$ cat src/rtl/key_pulse_gen.sv
// rtl/key_pulse_gen.sv - debounced key pulses with auto-repeat, plus slow clock divider
module key_pulse_gen #(
  parameter int N_KEYS        = 4,
  parameter int DEB_CYCLES    = 2500,
  parameter int HOLD_CYCLES   = 50000,
  parameter int REPEAT_CYCLES = 10000,
  parameter int DIV_HALF      = 2500
) (
  input  logic              clk,
  input  logic              rst,
  input  logic              en,
  input  logic [N_KEYS-1:0] key_n,
  input  logic [N_KEYS-1:0] rpt_en,
  output logic [N_KEYS-1:0] level,
  output logic [N_KEYS-1:0] press,
  output logic [N_KEYS-1:0] release_pulse,
  output logic [N_KEYS-1:0] rpt,
  output logic              clk_div,
  output logic              div_tick
);

  localparam int HMAX = (HOLD_CYCLES > REPEAT_CYCLES) ? HOLD_CYCLES : REPEAT_CYCLES;
  localparam int DW   = ($clog2(DEB_CYCLES) < 1) ? 1 : $clog2(DEB_CYCLES);
  localparam int HW   = ($clog2(HMAX) < 1) ? 1 : $clog2(HMAX);
  localparam int CW   = ($clog2(DIV_HALF) < 1) ? 1 : $clog2(DIV_HALF);

  localparam logic [DW-1:0] DEB_LAST  = DW'(DEB_CYCLES - 1);
  localparam logic [HW-1:0] HOLD_LAST = HW'(HOLD_CYCLES - 1);
  localparam logic [HW-1:0] REP_LAST  = HW'(REPEAT_CYCLES - 1);
  localparam logic [CW-1:0] DIV_LAST  = CW'(DIV_HALF - 1);

  logic [N_KEYS-1:0] s1;
  logic [N_KEYS-1:0] s2;
  logic [N_KEYS-1:0] first;
  logic [DW-1:0]     dc [N_KEYS];
  logic [HW-1:0]     hc [N_KEYS];
  logic [CW-1:0]     cnt;

  always_ff @(posedge clk) begin
    if (rst || !en) begin
      s1            <= '0;
      s2            <= '0;
      level         <= '0;
      press         <= '0;
      release_pulse <= '0;
      rpt           <= '0;
      first         <= '1;
      for (int i = 0; i < N_KEYS; i++) begin
        dc[i] <= '0;
        hc[i] <= '0;
      end
    end else begin
      s1            <= ~key_n;
      s2            <= s1;
      press         <= '0;
      release_pulse <= '0;
      rpt           <= '0;
      for (int i = 0; i < N_KEYS; i++) begin
        if (s2[i] == level[i]) begin
          dc[i] <= '0;
        end else if (dc[i] != DEB_LAST) begin
          dc[i] <= dc[i] + 1'b1;
        end else begin
          dc[i]    <= '0;
          level[i] <= s2[i];
        end

        // Accepted level change takes priority over repeat timing, so a
        // release edge can never also emit a repeat.
        if (s2[i] != level[i] && dc[i] == DEB_LAST) begin
          press[i]         <= s2[i];
          release_pulse[i] <= ~s2[i];
          hc[i]            <= '0;
          first[i]         <= 1'b1;
        end else if (level[i] && rpt_en[i]) begin
          if (hc[i] == (first[i] ? HOLD_LAST : REP_LAST)) begin
            press[i] <= 1'b1;
            rpt[i]   <= 1'b1;
            hc[i]    <= '0;
            first[i] <= 1'b0;
          end else begin
            hc[i] <= hc[i] + 1'b1;
          end
        end else begin
          hc[i]    <= '0;
          first[i] <= 1'b1;
        end
      end
    end
  end

  // Counter parks at 0 while idle so the first enabled cycle toggles at once.
  always_ff @(posedge clk) begin
    if (rst || !en) begin
      cnt      <= '0;
      clk_div  <= 1'b1;
      div_tick <= 1'b0;
    end else if (cnt == '0) begin
      cnt      <= DIV_LAST;
      clk_div  <= ~clk_div;
      div_tick <= 1'b1;
    end else begin
      cnt      <= cnt - 1'b1;
      div_tick <= 1'b0;
    end
  end

endmodule
$ cat config.mk
export PLATFORM = ihp-sg13g2
export DESIGN_NAME = key_pulse_gen
export DESIGN_NICKNAME = d
export VERILOG_FILES = /design/src/rtl/key_pulse_gen.sv
export SDC_FILE = /design/constraint.sdc
export NUM_CORES = 1
export LEC_CHECK = 0
export ABC_CLOCK_PERIOD_IN_PS = 1450
export BUFFER_PORTS_ARGS = -buffer_cell sg13g2_buf_2
export CORE_UTILIZATION = 47
export CTS_BUF_LIST = sg13g2_buf_2 sg13g2_buf_4 sg13g2_buf_8
export CTS_CLUSTER_SIZE = 4
export DETAILED_ROUTE_END_ITERATION = 8
export PLACE_DENSITY_LB_ADDON = 0.3
export RECOVER_POWER = 50
export SLEW_MARGIN = 15
export SYNTH_ARGS = -nofsm -noshare
export SYNTH_HDL_FRONTEND = slang
export SYNTH_SLANG_ARGS = --single-unit
export TNS_END_PERCENT = 100
$ cat constraint.sdc
create_clock -name clk -period 1.45 [get_ports clk]
set_input_delay 0.145 -clock clk [delete_from_list [all_inputs] [get_ports clk]]
set_output_delay 0.145 -clock clk [all_outputs]
set_load 0.02 [all_outputs]
==> summary.txt <==
Status
  • Status: complete, but fails checks
  • Failing checks: max-fanout violations

Synth
  • Synth area leader: dfrbpq_1
  • Yosys warns: 1
  • Synthesized area per cell: approximately 18 um^2
  • Primary FF master, synth: dfrbpq_1
  • Yosys top cell area share: 56.5%
  • Simple-gate share of the synthesized area: approximately a quarter
  • Most instantiated library cell after synthesis: dfrbpq_1
  • Top cells by area, synth: dfrbpq_1, nor2_1, xor2_1, xnor2_1, nand2_1
  • Main combinational cell family by area after synthesis: simple AND/OR/NAND/NOR gates
  • Mux contribution to synthesized area: 0.136%
  • Synth cell count leaders: dfrbpq_1, nor2_1, xor2_1
  • Synth Cell Area: 13300 um^2
  • Register area share after synthesis: 56.5%
  • Area share of xor/xnor cells in the synthesized design: 12.2%
  • Post-synth cell types: 32
  • Synthesis-stage register bit count: between 150 and 200
  • Compound-Gate Fraction of Synth Area: 1.97%
  • Synth Instances: 728

Cells and area
  • ANT cells: 0
  • Final nets: 958
  • Cell Count, Final, Fillers Out: 951
  • Layout cell share with drive strength beyond 1: under 10%
  • Fill count: 1540
  • Layout area overhead: 17.4%

Placed design
  • Detail Placement HPWL: 12700 um
  • IO Port Bufs: 28
  • Gpl congestion: around 0.46
  • DP Cell Count: approximately 890

Route
  • Detailed Route WL: around 17000 um
  • Wire per inst: around 18 um
  • DRT iter0 DRCs: 203
  • Vias per cell: 5.12
  • Pre-antenna DRT Iters: 4
  • Vias: a little under 5k
  • DRC Markers: 0
  • Post-DRT Antenna Nets: 0

GRT
  • First-pass GRT wire length: 29400 um
  • Tot GR Track Use: a little under 6%
  • Vias in the first global route: 5038
  • Grt total ovfl: 0
  • Largest net degree at the start of global routing: 17
  • Antenna violations before repair: 0

Timing
  • Max-fanout violation count: 1
  • Crit share post-route: between 80 and 90%
  • Final setup vio count: 0
  • Worst-margin pin slew: approximately 0.32 ns
  • Setup TNS: 0 ns
  • Slew HR: 87.4%
  • Max Clock Skew: 0.00647 ns
  • Slew Limit Fails: 0
  • Max Freq: 785 MHz
  • Final min period: between 1 and 1.5 ns
  • Final Hold Viols: 0
  • RSZ-0062 raised after global routing: false

Setup path
  • CP required: 1.63 ns
  • Critical path's slowest cell: nand4_1
  • Peak fanout along the critical path: 6
  • Cell mode on critical path: nand4_1
  • Crit Path Category: register to register
  • CP arrival: 1.45 ns
  • CP Cell Sequence: nand4_1 -> nor4_2 -> nand4_1 -> xor2_1 -> nor2_2
  • CP Capture Type: register
  • Startpoint Class: register
  • Worst path max stage delay: 0.28 ns

Floorplan
  • Starting Density: 47.8%
  • Core area: 27900 um^2
  • Chip Height: 204 um
  • Std cell rows: 44
  • # Taps: 0
  • Chip Width: between 200 and 250 um
  • Die area: a little over 40000 um^2
  • # IOs: 29

Clocking
  • CTS sink cnt: 154
  • CTS tree: built
  • Post-CTS Setup Bufs: 0
  • # H-tree levels: 5
  • Num CTS Buffers: slightly below 50
  • Root Buffer: buf_8
  • Worst skew pair latency: 0.30 ns
  • Reg clk slew, reported paths: around 0.030 ns
  • CTS max path bufs: 3

Power
  • Peak supply drop: 0.00863 V
  • PwrDens: about 620 nW/um^2
  • Pleak: 828 nW

Worst hold path
  • Worst Hold Class: primary input to register

Job
  • Max cap viols: 0
-- cells by family after synthesis --
logic type             after synthesis
multiplexers                         1
AND/OR/NAND/NOR                    374
other                                1
XOR/XNOR                           112
buffers and inverters               58
flip-flops                         154
AO/OA/AOI/OAI                       28
-- what timing repair did --
| item | 4_1_cts | 5_1_grt |
|---|---|---|
| endpoints found under the setup margin | 0 | 8 |
| hold buffers | 4 | 0 |
| gates resized for setup | 0 | 1 |
| hold endpoints to repair | 4 | 0 |
-- where the power goes --
part	internal, mW	total, mW	switching (mW)
registers	5.79	5.81	0.0201
clock network	2.48	3.75	1.26
logic	0.0661	0.188	0.122
-- cells in the final DEF, fill, tap and decap left out, types with 15 or more instances in the layout --
| master | n |
|---|---|
| nor2_1 | 146 |
| a21oi_1 | 15 |
| inv_1 | 23 |
| buf_8 | 50 |
| tiehi | 154 |
| dfrbpq_1 | 154 |
| and2_1 | 19 |
| nand2_1 | 57 |
| xnor2_1 | 44 |
| nor3_1 | 16 |
| xor2_1 | 68 |
| nand3_1 | 26 |
| nand4_1 | 32 |
| buf_1 | 39 |
-- sequential cells by signal, summed over array words and instances, names as in the netlist --
signal,count
hc,64
dc,48
cnt,12
first,4
level,4
press,4
release_pulse,4
rpt,4
s1,4
s2,4
clk_div,1
div_tick,1
-- final cells by class --
class	count	area, um^2	share of cell area (%)
multi-input cells	515	5250	33.5
repair buffers	56	481	3.07
flip-flops and latches	154	7540	48.1
clock buffers	49	1160	7.37
tie cells	154	1120	7.13
inverters	17	92.5	0.590
clock inverters	6	32.7	0.208
-- final timing paths --
kind,start,to,slack [ns],cells past startpoint
worst max-delay path,dc[3][0]$_SDFF_PP0_,dc[3][11]$_SDFF_PP0_,0.18,5
worst min-delay path,rpt_en[3],press[3]$_SDFF_PP0_,0.06,3
worst max register to register,dc[3][0]$_SDFF_PP0_,dc[3][11]$_SDFF_PP0_,0.18,5
worst min register to register,s1[0]$_SDFF_PP0_,s2[0]$_SDFF_PP0_,0.25,1
-- metrics by stage --
| step | setup WS (ns) | total power, mW | hold WS, ns | utilization [%] | instance area (um^2) |
|---|---|---|---|---|---|
| after global routing | 0.0689 | 10.1 | 0.0338 | 56.1 | 15700 |
| after floorplan | 0.316 | 6.00 | 0.201 | - | 14500 |
| after global placement | 0.126 | 6.04 | 0.246 | 51.7 | 14400 |
| final | 0.176 | 9.75 | 0.0593 | 56.1 | 15700 |
| after detailed placement | 0.144 | 6.04 | 0.252 | 51.7 | 14400 |
| after CTS | 0.138 | 9.83 | 0.0432 | 56.2 | 15700 |
-- critical path: cells and delay by family (launching register included) --
kind | cells | cell delay [ns]
simple gates | 4 | 0.78
xor+xnor | 1 | 0.13
flops | 1 | 0.24
-- routing by layer --
layer	vias up	wire length, um	GRT usage [%]
Metal3	25	7510	9.21
Metal4	0	173	0
Metal5	-	0	0
Metal2	2026	9750	15.2
Metal1	2817	-	-
(Power assumes the default switching activity.)
